### src/rtl/paddle_ctrl_if.sv
// Control/status bundle between the paddle controller and its driver:
// frame tick and button levels in, paddle row and activity flag out.
interface paddle_ctrl_if;
  logic       tick;
  logic       btn_up;
  logic       btn_down;
  logic [9:0] paddle_y;
  logic       moving;

  modport master (
    output tick,
    output btn_up,
    output btn_down,
    input  paddle_y,
    input  moving
  );

  modport slave (
    input  tick,
    input  btn_up,
    input  btn_down,
    output paddle_y,
    output moving
  );
endinterface

### src/rtl/paddle_ctrl.sv
// Paddle position controller: one step on press, then auto-repeat after a hold
// delay, clamped to [Y_MIN, Y_MAX].
module paddle_ctrl #(
  parameter int Y_MIN      = 0,
  parameter int Y_MAX      = 400,
  parameter int Y_INIT     = 200,
  parameter int STEP       = 4,
  parameter int HOLD_TICKS = 15,
  parameter int RPT_TICKS  = 2
) (
  input  logic          clk,
  input  logic          reset,
  paddle_ctrl_if.slave  bus
);

  typedef enum logic [1:0] {StIdle, StDelay, StRepeat} state_e;
  typedef enum logic [1:0] {DirNone, DirUp, DirDown} dir_e;

  localparam logic [7:0] LP_HOLD = 8'(HOLD_TICKS);
  localparam logic [7:0] LP_RPT  = 8'(RPT_TICKS);
  localparam logic [9:0] LP_YMIN = 10'(Y_MIN);
  localparam logic [9:0] LP_YMAX = 10'(Y_MAX);
  localparam logic [9:0] LP_YINI = 10'(Y_INIT);

  state_e     r_state;
  dir_e       r_dir_lat;
  logic [7:0] r_cnt;
  logic [9:0] r_paddle_y;
  logic       r_moving;

  dir_e       w_dir_req;
  int         w_y_sum;
  logic [9:0] w_y_step;
  logic       w_dir_hold;

  always_comb begin
    w_dir_req = DirNone;
    if (bus.btn_up && !bus.btn_down) begin
      w_dir_req = DirUp;
    end else if (bus.btn_down && !bus.btn_up) begin
      w_dir_req = DirDown;
    end
  end

  assign w_dir_hold = (w_dir_req == r_dir_lat);

  // Wide signed sum so the clamp sees the true value before truncation.
  always_comb begin
    w_y_sum  = 0;
    w_y_step = r_paddle_y;
    case (w_dir_req)
      DirUp: begin
        w_y_sum  = int'(r_paddle_y) - STEP;
        w_y_step = (w_y_sum < Y_MIN) ? LP_YMIN : 10'(w_y_sum);
      end
      DirDown: begin
        w_y_sum  = int'(r_paddle_y) + STEP;
        w_y_step = (w_y_sum > Y_MAX) ? LP_YMAX : 10'(w_y_sum);
      end
      default: ;
    endcase
  end

  always_ff @(posedge clk) begin
    if (reset) begin
      r_state    <= StIdle;
      r_dir_lat  <= DirNone;
      r_cnt      <= 8'd0;
      r_paddle_y <= LP_YINI;
      r_moving   <= 1'b0;
    end else begin
      unique case (r_state)
        StIdle: begin
          if (w_dir_req != DirNone) begin
            r_paddle_y <= w_y_step;
            r_dir_lat  <= w_dir_req;
            r_cnt      <= LP_HOLD;
            r_state    <= StDelay;
            r_moving   <= 1'b1;
          end
        end
        StDelay, StRepeat: begin
          // Release or direction change wins over a coincident tick.
          if (!w_dir_hold) begin
            r_state  <= StIdle;
            r_moving <= 1'b0;
          end else if (bus.tick) begin
            if (r_cnt == 8'd1) begin
              r_paddle_y <= w_y_step;
              r_cnt      <= LP_RPT;
              r_state    <= StRepeat;
            end else begin
              r_cnt <= r_cnt - 8'd1;
            end
          end
        end
        default: begin
          r_state  <= StIdle;
          r_moving <= 1'b0;
        end
      endcase
    end
  end

  assign bus.paddle_y = r_paddle_y;
  assign bus.moving   = r_moving;

endmodule

### src/flat_wrapper.sv
// flat-port wrapper written by rule: the top's interface ports become plain ports
module paddle_ctrl_flat 
#(
  parameter int Y_MIN      = 0,
  parameter int Y_MAX      = 400,
  parameter int Y_INIT     = 200,
  parameter int STEP       = 4,
  parameter int HOLD_TICKS = 15,
  parameter int RPT_TICKS  = 2
)
  (clk, reset, bus_tick, bus_btn_up, bus_btn_down, bus_paddle_y, bus_moving);
  paddle_ctrl_if bus_i ();
  input  logic clk;
  input  logic reset;
  input wire logic [$bits(bus_i.tick)-1:0] bus_tick;
  input wire logic [$bits(bus_i.btn_up)-1:0] bus_btn_up;
  input wire logic [$bits(bus_i.btn_down)-1:0] bus_btn_down;
  output wire logic [$bits(bus_i.paddle_y)-1:0] bus_paddle_y;
  output wire logic [$bits(bus_i.moving)-1:0] bus_moving;
  assign bus_i.tick = bus_tick;
  assign bus_i.btn_up = bus_btn_up;
  assign bus_i.btn_down = bus_btn_down;
  assign bus_paddle_y = bus_i.paddle_y;
  assign bus_moving = bus_i.moving;
  paddle_ctrl #(.Y_MIN(Y_MIN), .Y_MAX(Y_MAX), .Y_INIT(Y_INIT), .STEP(STEP), .HOLD_TICKS(HOLD_TICKS), .RPT_TICKS(RPT_TICKS)) u_core (.clk(clk), .reset(reset), .bus(bus_i));
endmodule
### config.mk
export PLATFORM = ihp-sg13g2
export DESIGN_NAME = paddle_ctrl_flat
export DESIGN_NICKNAME = d
export VERILOG_FILES = /design/src/rtl/paddle_ctrl_if.sv /design/src/rtl/paddle_ctrl.sv /design/src/flat_wrapper.sv
export SDC_FILE = /design/constraint.sdc
export NUM_CORES = 1
export LEC_CHECK = 0
export CAP_MARGIN = 30
export CORE_UTILIZATION = 35
export CTS_CLUSTER_SIZE = 5
export DETAILED_ROUTE_END_ITERATION = 8
export DONT_BUFFER_PORTS = 1
export PLACE_DENSITY = 0.54
export SLEW_MARGIN = 40
export SYNTH_ARGS = -nofsm -noshare
export SYNTH_HDL_FRONTEND = slang
export SYNTH_SLANG_ARGS = --single-unit
### constraint.sdc
create_clock -name clk -period 1.2 [get_ports clk]
set_input_delay 0.06 -clock clk [delete_from_list [all_inputs] [get_ports clk]]
set_output_delay 0.06 -clock clk [all_outputs]
set_load 0.005 [all_outputs]
==> results of run 1 <==
-- routing by layer --
layer   track usage  wire (um)  vias to the layer above
Metal1            -          -                      834
Metal2        0.120       2760                      642
Metal5            0          0                        -
Metal4            0          9                        0
Metal3       0.0892       2600                        6
-- power by group --
group | internal, mW | switching [mW] | total (mW)
Clock | 0.161 | 0.167 | 0.328
Sequential | 1.02 | 0.0360 | 1.06
Combinational | 0.232 | 0.255 | 0.487
-- final cells by class --
cell class | instances | area share
Inverter | 13 | 0.0206
Clock buffer | 5 | 0.0212
Timing Repair Buffer | 49 | 0.122
Multi-Input combinational cell | 156 | 0.481
Clock inverter | 3 | 0.00476
Sequential cell | 21 | 0.302
Tie cell | 23 | 0.0487
-- kinds of logic (layout without fill, tap and decap cells) --
group	count (synthesis)	count (layout)	synth area share
simple gates	92	92	0.326
compound gates	60	60	0.215
flops	21	21	0.375
buf+inv	20	70	0.0555
other cells	2	23	0.00528
xor+xnor	2	2	0.0106
mux	2	2	0.0132
-- stage by stage --
step | power [mW] | setup slack, ns | hold WS [ns]
floorplan | 1.37 | 0.0381 | 0.198
global placement | 1.48 | -0.0344 | 0.129
detailed placement | 1.49 | -0.0495 | 0.130
CTS | 1.84 | -0.0272 | 0.0126
global route | 1.99 | -0.125 | 0.0104
finish | 1.88 | -0.0310 | 0.0161
-- worst min-delay path by stage --
| stage | cells past startpoint | end | start |
|---|---|---|---|
| after floorplan | 2 | u_core.r_dir_lat[0] | bus_btn_down |
| after global placement | 1 | u_core.bus.paddle_y[5] | reset |
| after detailed placement | 1 | u_core.bus.paddle_y[8] | reset |
| after CTS | 2 | u_core.bus.paddle_y[7] | reset |
| after global routing | 2 | u_core.bus.paddle_y[7] | reset |
| final | 2 | u_core.bus.paddle_y[7] | reset |
-- cells in the final DEF, fill, tap and decap left out, drive strengths merged, types with 8 or more instances in the layout --
cell type	count
a21oi	24
a22oi	8
and2	9
buf	50
dfrbpq	21
inv	16
nand2	10
nand2b	11
nor2	17
nor3	11
o21ai	20
tiehi	21
-- worst register-to-register path, stage by stage (launching register included) --
cell and delay [ns]:
dfrbpq_2 0.19, nor2b_2 0.08, buf_1 0.06, and2_1 0.07, or4_1 0.22, a22oi_1 0.16, buf_2 0.14, a22oi_1 0.08
o21ai_1 0.09
-- Yosys cell counts --
cell,count
nor2_2,1
inv_1,13
tiehi,1
buf_4,2
a21oi_1,24
nor2b_1,6
o21ai_1,20
mux2_1,2
and3_1,3
or4_1,3
and4_1,1
buf_1,4
tielo,1
nand2_1,10
or3_1,3
nor4_1,3
nor3_1,10
nand3b_1,2
or3_2,2
nor4_2,2
or2_2,1
or2_1,3
nand3_1,4
nand2b_1,11
nor2_1,16
dfrbpq_1,21
nor3_2,1
nor2b_2,1
xor2_1,2
a22oi_1,8
and2_1,9
buf_8,1
a21o_1,6
a221oi_1,2
-- registers in the layout, summed over array words and instances (netlist names) --
name,flops
u_core.bus.paddle_y,8
u_core.r_state,2
u_core.r_cnt,8
u_core.bus.moving,1
u_core.r_dir_lat,2
-- repair_timing --
action,4_1_cts,5_1_grt
gates resized for setup,5,20
setup endpoints to repair,12,17
pin swaps,4,15
setup buffers,1,7
hold endpoints to repair,13,0
hold buffers,4,0
==> metrics.md, run 1 <==
| Metric | Value |
|---|---|
| Status | finished, violations left |
| Failing checks | negative setup slack |
| Synth warn | 1 |
| Core footprint | 7680 sq um |
| Critical Path AT | 1.29 ns |
| RR Endpoint | u_core.r_cnt[6] |
| CTS Sinks | 21 |
| Reg2reg path depth | 8 |
| Kind of critical path | register to register |
| Register area | 1030 sq um |
| Starting DRC count in detailed routing | 75 |
| Syn Area/Cell | 13.8 sq um |
| CP cell instances | nor2b_2, buf_1, and2_1, or4_1, a22oi_1, buf_2, a22oi_1, o21ai_1 |
| Cell repeated most along the worst path | a22oi_1 |
| Post-synth top area share | 0.375 |
| IO buf count | 0 |
| Num ports | 16 |
| Sequential element share of the synthesized area | 0.375 |
| Fmax achieved | 812 MHz |
| H-tree levels | 2 |
| R2r startpoint | u_core.r_dir_lat[1] |
| Synth cell types | 34 |
| Worst-Margin Slew | 0.256 ns |
| Final setup fails | 4 |
| Via count | 1,482 |
| Biggest cell delay along the critical path | 0.22 ns |
| Power per cell area | 547 nW/um^2 |
| Pins over their fanout limit | 0 |
| Post-DP HPWL | 3.98 mm |
| CP max FO | 4 |
| Ant diodes | 0 |
| Worst setup path startpoint | u_core.r_dir_lat[1] |
| Max Slew Vio Count | 0 |
| Hold/Removal Path Class | primary input to register |
| Vias in the first global route | 1,582 |
| Cell count along the critical path | 8 |
| Worst-skew pair later-pin latency | 0.19 ns |
| GRT Resource Usage Total | 0.0514 |
| Die width | 124 um |
| Clock transition at path regs | 0.05 ns |
| WL final | 5.37 mm |
| VDD IR max | 9.36 mV |
| Top cells by area, synth | dfrbpq_1 37%, a21oi_1 7.9%, o21ai_1 6.6% |
| First-pass GRT wire length | 9.08 mm |
| Final Cycle Share | 1.03 |
| CP endpoint | u_core.r_cnt[6] |
| Area leader, netlist | dfrbpq_1 |
| Max-cap viol count | 0 |
| Mapped Cells | 199 |
| CTS max path bufs | 2 |
| Filler instances | 505 |
| GP Congestion | 0.464 |
| WP data required | 1.26 ns |
| Vias per cell | 5.49 |
| Placed cells | 249 |
| Grt total ovfl | 0 |
| P&R area growth vs syn | 24.8% |
| Placement Cell Area | 3090 sq um |
| CTS tree | built |
| Critical path's slowest cell | or4_1 |
| Layout cell share with drive strength beyond 1 | 0.148 |
| R2r setup slk | -0.03 ns |
| Routed WL per cell | 19.9 um |
| CTS buffer count | 5 |
| Starting Density | 0.358 |
| CP endpoint kind | register |
| Row cnt | 23 |
| Worst rel slew slack | 0.898 |
| Taps Inserted | 0 |
| Design area | 3430 sq um |
| Area of the multi-input gates | 1650 sq um |
| Antenna violations before repair | 0 |
| Worst Path Buf+Inv | 2 |
| PnR worst setup slack | -0.0310 ns |
| Worst path top cell family by delay | simple AND/OR/NAND/NOR gates |
| Final Hold Viols | 0 |
| # DRC | 0 |
| DIE AREA | 15,300 sq um |
| Die Ht | 124 um |
| Post-route setup TNS | -0.0821 ns |
| ANT nets after route | 0 |
| Tmin final | 1.23 ns |
| CTS Root Cell | buf_4 |
| Largest net degree at the start of global routing | 14 |
| Post-layout util | 0.447 |
| RSZ-0062 raised after global routing | true |
| Nets | 274 |
| Mapped Area | 2750 sq um |
| Startpoint types | register |
| Clk_skew | 0.00648 ns |
| Fin cells | 270 |
| #FFs+latches synth | 21 |
| Initial DRT Pass Iterations | 4 |
| Cell leakage power | 274 nW |
(Power assumes the default switching activity.)
==> inputs of run 2 (changes only) <==
- GPL_TIMING_DRIVEN: unset -> 0
- SETUP_SLACK_MARGIN: unset -> 0.3
==> metrics.md, run 2 (synthesis results as in run 1) <==
| Metric | Value |
|---|---|
| Status | finished, violations left (unchanged) |
| Failing checks | negative setup slack (unchanged) |
| WL final | 5.64 mm (was 5.37 mm) |
| First-pass GRT wire length | 8.87 mm (was 9.08 mm) |
| Nets | 279 (was 274) |
| Kind of critical path | register to register (unchanged) |
| Metal3 Use GR | 0.0812 (was 0.0892) |
| Power per cell area | 541 nW/um^2 (was 547 nW/um^2) |
| CP endpoint kind | register (unchanged) |
| Initial DRT Pass Iterations | 4 (unchanged) |
| Worst rel slew slack | 0.892 (was 0.898) |
| Metal2 wire length | 3.03 mm (was 2.76 mm) |
| CTS Root Cell | buf_4 (unchanged) |
| Final Cycle Share | 1.03 (about the same) |
| Final setup fails | 5 (was 4) |
| Taps Inserted | 0 (unchanged) |
| Hold/Removal Path Class | primary input to register (unchanged) |
| # DRC | 0 (unchanged) |
| Core footprint | 7680 sq um (unchanged) |
| RSZ-0062 raised after global routing | true (unchanged) |
| Placement Cell Area | 2970 sq um (was 3090 sq um) |
| Tmin final | 1.24 ns (was 1.23 ns) |
| Largest net degree at the start of global routing | 10 (was 14) |
| Pre-CTS setup slack | -0.464 ns (was -0.0495 ns) |
| CTS max path bufs | 2 (unchanged) |
| Pins over their fanout limit | 0 (unchanged) |
| Metal3 wire length | 2.52 mm (was 2.60 mm) |
| GR Util Metal2 | 0.124 (was 0.120) |
| Max Slew Vio Count | 0 (unchanged) |
| Worst Hold Slack | 0.0350 ns (was 0.0161 ns) |
| Die width | 124 um (unchanged) |
| Vias in the first global route | 1,474 (was 1,582) |
| Clock transition at path regs | 0.05 ns (about the same) |
| Starting Density | 0.358 (unchanged) |
| Num ports | 16 (unchanged) |
| Startpoint types | register (unchanged) |
| Via count | 1,561 (was 1,482) |
| Critical Path AT | 1.30 ns (was 1.29 ns) |
| Post-DP HPWL | 3.81 mm (was 3.98 mm) |
| Placed cells | 226 (was 249) |
| CP max FO | 8 (was 4) |
| Fin cells | 275 (was 270) |
| Row cnt | 23 (unchanged) |
| Clk_skew | 0.00741 ns (was 0.00648 ns) |
| GRT Max-Usage Layer | Metal2 (unchanged) |
| Metal4 Resource Use GR | 0 (unchanged) |
| CTS tree | built (unchanged) |
| IO buf count | 0 (unchanged) |
| CTS Sinks | 21 (unchanged) |
| Fmax achieved | 808 MHz (was 812 MHz) |
| DIE AREA | 15,300 sq um (unchanged) |
| VDD IR max | 3.16 mV (was 9.36 mV) |
| P&R area growth vs syn | 32.5% (was 24.8%) |
| Design Power | 1.97 mW (was 1.88 mW) |
| Die Ht | 124 um (unchanged) |
| Post-route setup TNS | -0.0927 ns (was -0.0821 ns) |
| Worst-Margin Slew | 0.271 ns (was 0.256 ns) |
| Most common cell after layout, fill and taps aside | buf_1 (unchanged) |
| PnR worst setup slack | -0.0382 ns (was -0.0310 ns) |
| Design area | 3640 sq um (was 3430 sq um) |
| Final Hold Viols | 0 (unchanged) |
| Routed WL per cell | 20.5 um (was 19.9 um) |
| Layout cell share with drive strength beyond 1 | 0.225 (was 0.148) |
| Cell leakage power | 267 nW (was 274 nW) |
| Ant diodes | 0 (unchanged) |
| Antenna violations before repair | 0 (unchanged) |
| WP data required | 1.26 ns (about the same) |
| GP Congestion | 0.462 (was 0.464) |
| Commonest non-fill, non-tap cells in the layout | 36 x buf_1, 21 x tiehi, 20 x o21ai_1 (was 38 x buf_1, 21 x tiehi, 20 x o21ai_1) |
| GRT Resource Usage Total | 0.0499 (was 0.0514) |
| H-tree levels | 2 (unchanged) |
| Grt total ovfl | 0 (unchanged) |
| Max-cap viol count | 0 (unchanged) |
| Filler instances | 489 (was 505) |
| Vias per cell | 5.68 (was 5.49) |
| CTS buffer count | 5 (unchanged) |
| Worst-skew pair later-pin latency | 0.20 ns (was 0.19 ns) |
| Routed wl Metal4 | 82 um (was 9 um) |
| Post-layout util | 0.474 (was 0.447) |
| ANT nets after route | 0 (unchanged) |
| Starting DRC count in detailed routing | 85 (was 75) |
run 2: critical path: stages, from the launching register on:
cell and delay, ns:
dfrbpq_2 0.19, or4_1 0.23, nor4_2 0.16, a21oi_2 0.10
nor2b_2 0.08, buf_8 0.09, buf_16 0.07, o21ai_1 0.04
a221oi_1 0.13
run 2: power breakdown:
group,internal (mW),total [mW],switching (mW)
clock,0.161,0.340,0.178
sequential,1.03,1.08,0.0475
combinational,0.289,0.551,0.262
run 2: final timing paths:
| kind | start | to | slack [ns] | cells after the start |
|---|---|---|---|---|
| max reg2reg | u_core.r_cnt[3] | u_core.bus.paddle_y[4] | -0.04 | 8 |
| min reg2reg | u_core.r_cnt[7] | u_core.r_cnt[7] | 0.32 | 2 |
| min | bus_btn_up | u_core.r_dir_lat[0] | 0.04 | 2 |
| max | u_core.r_cnt[3] | u_core.bus.paddle_y[4] | -0.04 | 8 |
run 2: cell type report:
| type | instances | area, sq um | share of cell area |
|---|---|---|---|
| plain buffers | 7 | 90.7 | 0.0249 |
| repair buffers | 47 | 519 | 0.143 |
| multi-input cells | 156 | 1650 | 0.455 |
| inverters | 13 | 72.6 | 0.0199 |
| clock inverters | 3 | 16.3 | 0.00449 |
| flip-flops and latches | 21 | 1050 | 0.288 |
| tie cells | 23 | 167 | 0.0459 |
| clock buffers | 5 | 72.6 | 0.0199 |
run 2: per-layer routing:
layer,up-vias,part of all wire
Metal4,0,0.015
Metal5,-,0
Metal1,846,-
Metal3,21,0.45
Metal2,694,0.54
run 2: what timing repair did:
| action | CTS | global route |
|---|---|---|
| hold buffers | 0 | 2 |
| gates cloned | 0 | 0 |
| pin swaps | 20 | 15 |
| resized for setup | 21 | 21 |
| hold endpoints to repair | 0 | 2 |
| setup buffers | 30 | 9 |
| endpoints found under the setup margin | 21 | 21 |
==> inputs of run 3 (changes only) <==
- PLACE_DENSITY: 0.54 -> 0.63
==> metrics.md, run 3 (synthesis results as in run 1) <==
| Metric | Value |
|---|---|
| Core footprint | 7680 sq um (unchanged) |
| Worst-Margin Slew | 0.310 ns (was 0.271 ns) |
| Post-DP HPWL | 3.83 mm (was 3.81 mm) |
| Metal2 wire length | 3.43 mm (was 3.03 mm) |
| Pins over their fanout limit | 0 (unchanged) |
| Worst Path Buf+Inv | 2 (unchanged) |
| Num ports | 16 (unchanged) |
| Pre-CTS setup slack | -0.433 ns (was -0.464 ns) |
| Clk_skew | 0.00794 ns (was 0.00741 ns) |
| Startpoint types | register (unchanged) |
| # DRC | 0 (unchanged) |
| CP cell instances | nor2b_1, a22oi_1, buf_1, a21oi_2, a22oi_1, buf_2, or3_2, a21oi_2 (was or4_1, nor4_2, a21oi_2, nor2b_2, buf_8, buf_16, o21ai_1, a221oi_1) |
| Die width | 124 um (unchanged) |
| Failing checks | negative setup slack (unchanged) |
| Worst path top cell family by delay | compound AO/OA/AOI/OAI gates (was simple AND/OR/NAND/NOR gates) |
| Tmin final | 1.26 ns (was 1.24 ns) |
| Max-cap viol count | 0 (unchanged) |
| Worst-skew pair later-pin latency | 0.20 ns (about the same) |
| WL final | 6.31 mm (was 5.64 mm) |
| Grt total ovfl | 0 (unchanged) |
| GP Congestion | 0.457 (was 0.462) |
| DIE AREA | 15,300 sq um (unchanged) |
| Final setup fails | 12 (was 5) |
| Power per cell area | 526 nW/um^2 (was 541 nW/um^2) |
| Clock power share | 0.172 (about the same) |
| Int Pwr | 1.48 mW (about the same) |
| Routed wl Metal4 | 395 um (was 82 um) |
| H-tree levels | 2 (unchanged) |
| CTS max path bufs | 2 (unchanged) |
| Commonest non-fill, non-tap cells in the layout | 37 x buf_1, 21 x tiehi, 20 x o21ai_1 (was 36 x buf_1, 21 x tiehi, 20 x o21ai_1) |
| Nets | 287 (was 279) |
| Routed WL per cell | 22.3 um (was 20.5 um) |
| CTS Root Cell | buf_4 (unchanged) |
| Cell leakage power | 262 nW (was 267 nW) |
| Via count | 1,704 (was 1,561) |
| Most common cell after layout, fill and taps aside | buf_1 (unchanged) |
| GRT Resource Usage Total | 0.0549 (was 0.0499) |
| Logic pwr share | 0.282 (was 0.280) |
| Starting DRC count in detailed routing | 91 (was 85) |
| Row cnt | 23 (unchanged) |
| Vias per cell | 6.02 (was 5.68) |
| Reg power frac | 0.546 (was 0.548) |
| Largest net degree at the start of global routing | 10 (unchanged) |
| Initial DRT Pass Iterations | 4 (unchanged) |
| Final Hold Viols | 0 (unchanged) |
| CTS Sinks | 21 (unchanged) |
| Filler instances | 477 (was 489) |
| Worst Hold Slack | 0.0163 ns (was 0.0350 ns) |
| Placement Cell Area | 2970 sq um (unchanged) |
| CTS buffer count | 5 (unchanged) |
| Biggest cell delay along the critical path | 0.20 ns (was 0.23 ns) |
| Ant diodes | 0 (unchanged) |
| First-pass GRT wire length | 9.77 mm (was 8.87 mm) |
| Hold/Removal Path Class | primary input to register (unchanged) |
| Switching share of power | 0.254 (was 0.248) |
| Vias in the first global route | 1,587 (was 1,474) |
| CP endpoint kind | register (unchanged) |
| CP max FO | 4 (was 8) |
| Taps Inserted | 0 (unchanged) |
| Net Sw Power | 0.503 mW (was 0.488 mW) |
| Clock transition at path regs | 0.04 ns (was 0.05 ns) |
| Metal3 wire length | 2.48 mm (was 2.52 mm) |
| Post-route setup TNS | -0.497 ns (was -0.0927 ns) |
| Kind of critical path | register to register (unchanged) |
| Starting Density | 0.358 (unchanged) |
| RSZ-0062 raised after global routing | true (unchanged) |
| CTS tree | built (unchanged) |
| Worst rel slew slack | 0.876 (was 0.892) |
| Die Ht | 124 um (unchanged) |
| Max Slew Vio Count | 0 (unchanged) |
| PnR worst setup slack | -0.0576 ns (was -0.0382 ns) |
| WP data required | 1.27 ns (was 1.26 ns) |
| IO buf count | 0 (unchanged) |
| Status | finished, violations left (unchanged) |
| Design area | 3760 sq um (was 3640 sq um) |
| ANT nets after route | 0 (unchanged) |
| P&R area growth vs syn | 37.1% (was 32.5%) |
| Fmax achieved | 795 MHz (was 808 MHz) |
| Antenna violations before repair | 0 (unchanged) |
| VDD IR max | 5.16 mV (was 3.16 mV) |
| Layout cell share with drive strength beyond 1 | 0.272 (was 0.225) |
| Critical Path AT | 1.33 ns (was 1.30 ns) |
| Final Cycle Share | 1.05 (was 1.03) |
| Critical path's slowest cell | dfrbpq_2 (was or4_1) |
run 3: changes by cell type in the layout (fill, tap and decap cells not counted), moves of 2 or more:
cell / delta
nor2_1: -2
nor3_2: +3
nor3_1: -3
buf_2: +7
nor4_1: -2
nor2_2: +2
nor4_2: +2
run 3: path summary, 6_finish.rpt:
kind                                          start           endpoint  slack [ns]  cells after the start
worst min register to register      u_core.r_cnt[7]    u_core.r_cnt[7]        0.32                      2
worst min-delay path                          reset  u_core.r_state[1]        0.02                      2
worst max register to register  u_core.r_dir_lat[0]    u_core.r_cnt[4]       -0.06                      8
worst max-delay path            u_core.r_dir_lat[0]    u_core.r_cnt[4]       -0.06                      8
run 3: worst reg2reg max path: stages (launching register included):
cell and delay [ns]:
dfrbpq_2 0.20, nor2b_1 0.13, a22oi_1 0.14, buf_1 0.11, a21oi_2 0.08, a22oi_1 0.13
buf_2 0.12, or3_2 0.17, a21oi_2 0.06
run 3: power groups by stage:
stage | clock network (mW) | registers [mW] | logic (mW)
finish | 0.340 | 1.08 | 0.559
global route | 0.385 | 1.09 | 0.608
CTS | 0.349 | 1.08 | 0.507
detailed placement | 0 | 1.10 | 0.371
global placement | 0 | 1.10 | 0.353
floorplan | 0 | 1.08 | 0.304
run 3: cell type report:
class                   count  area, sq um  area share
multi-input cells         156         1710       0.454
flip-flops and latches     21         1050       0.278
repair buffers             55          590       0.157
tie cells                  23          167      0.0443
plain buffers               7         90.7      0.0241
inverters                  13         74.4      0.0198
clock buffers               5         72.6      0.0193
clock inverters             3         16.3     0.00434
run 3: what timing repair did:
item                                   in CTS  in global routing
endpoints found under the hold margin       1                  1
resized for setup                          40                 17
setup buffers                              32                 15
hold buffers                                1                  1
setup endpoints to repair                  21                 21
pin swaps                                  24                 23
run 3: metrics by stage:
stage / utilization / total power [mW] / cells
2_1_floorplan: - / 1.39 / 220
3_3_place_gp: 0.382 / 1.45 / 220
3_5_place_dp: 0.387 / 1.47 / 226
4_1_cts: 0.460 / 1.94 / 267
5_1_grt: 0.490 / 2.08 / 283
6_report: 0.490 / 1.98 / 283
run 3: routing by layer:
metal   vias to the layer above  part of all wire  track usage
Metal5                        -                 0            0
Metal4                        0             0.063            0
Metal3                       71              0.39       0.0823
Metal2                      766              0.54        0.146
Metal1                      867                 -            -
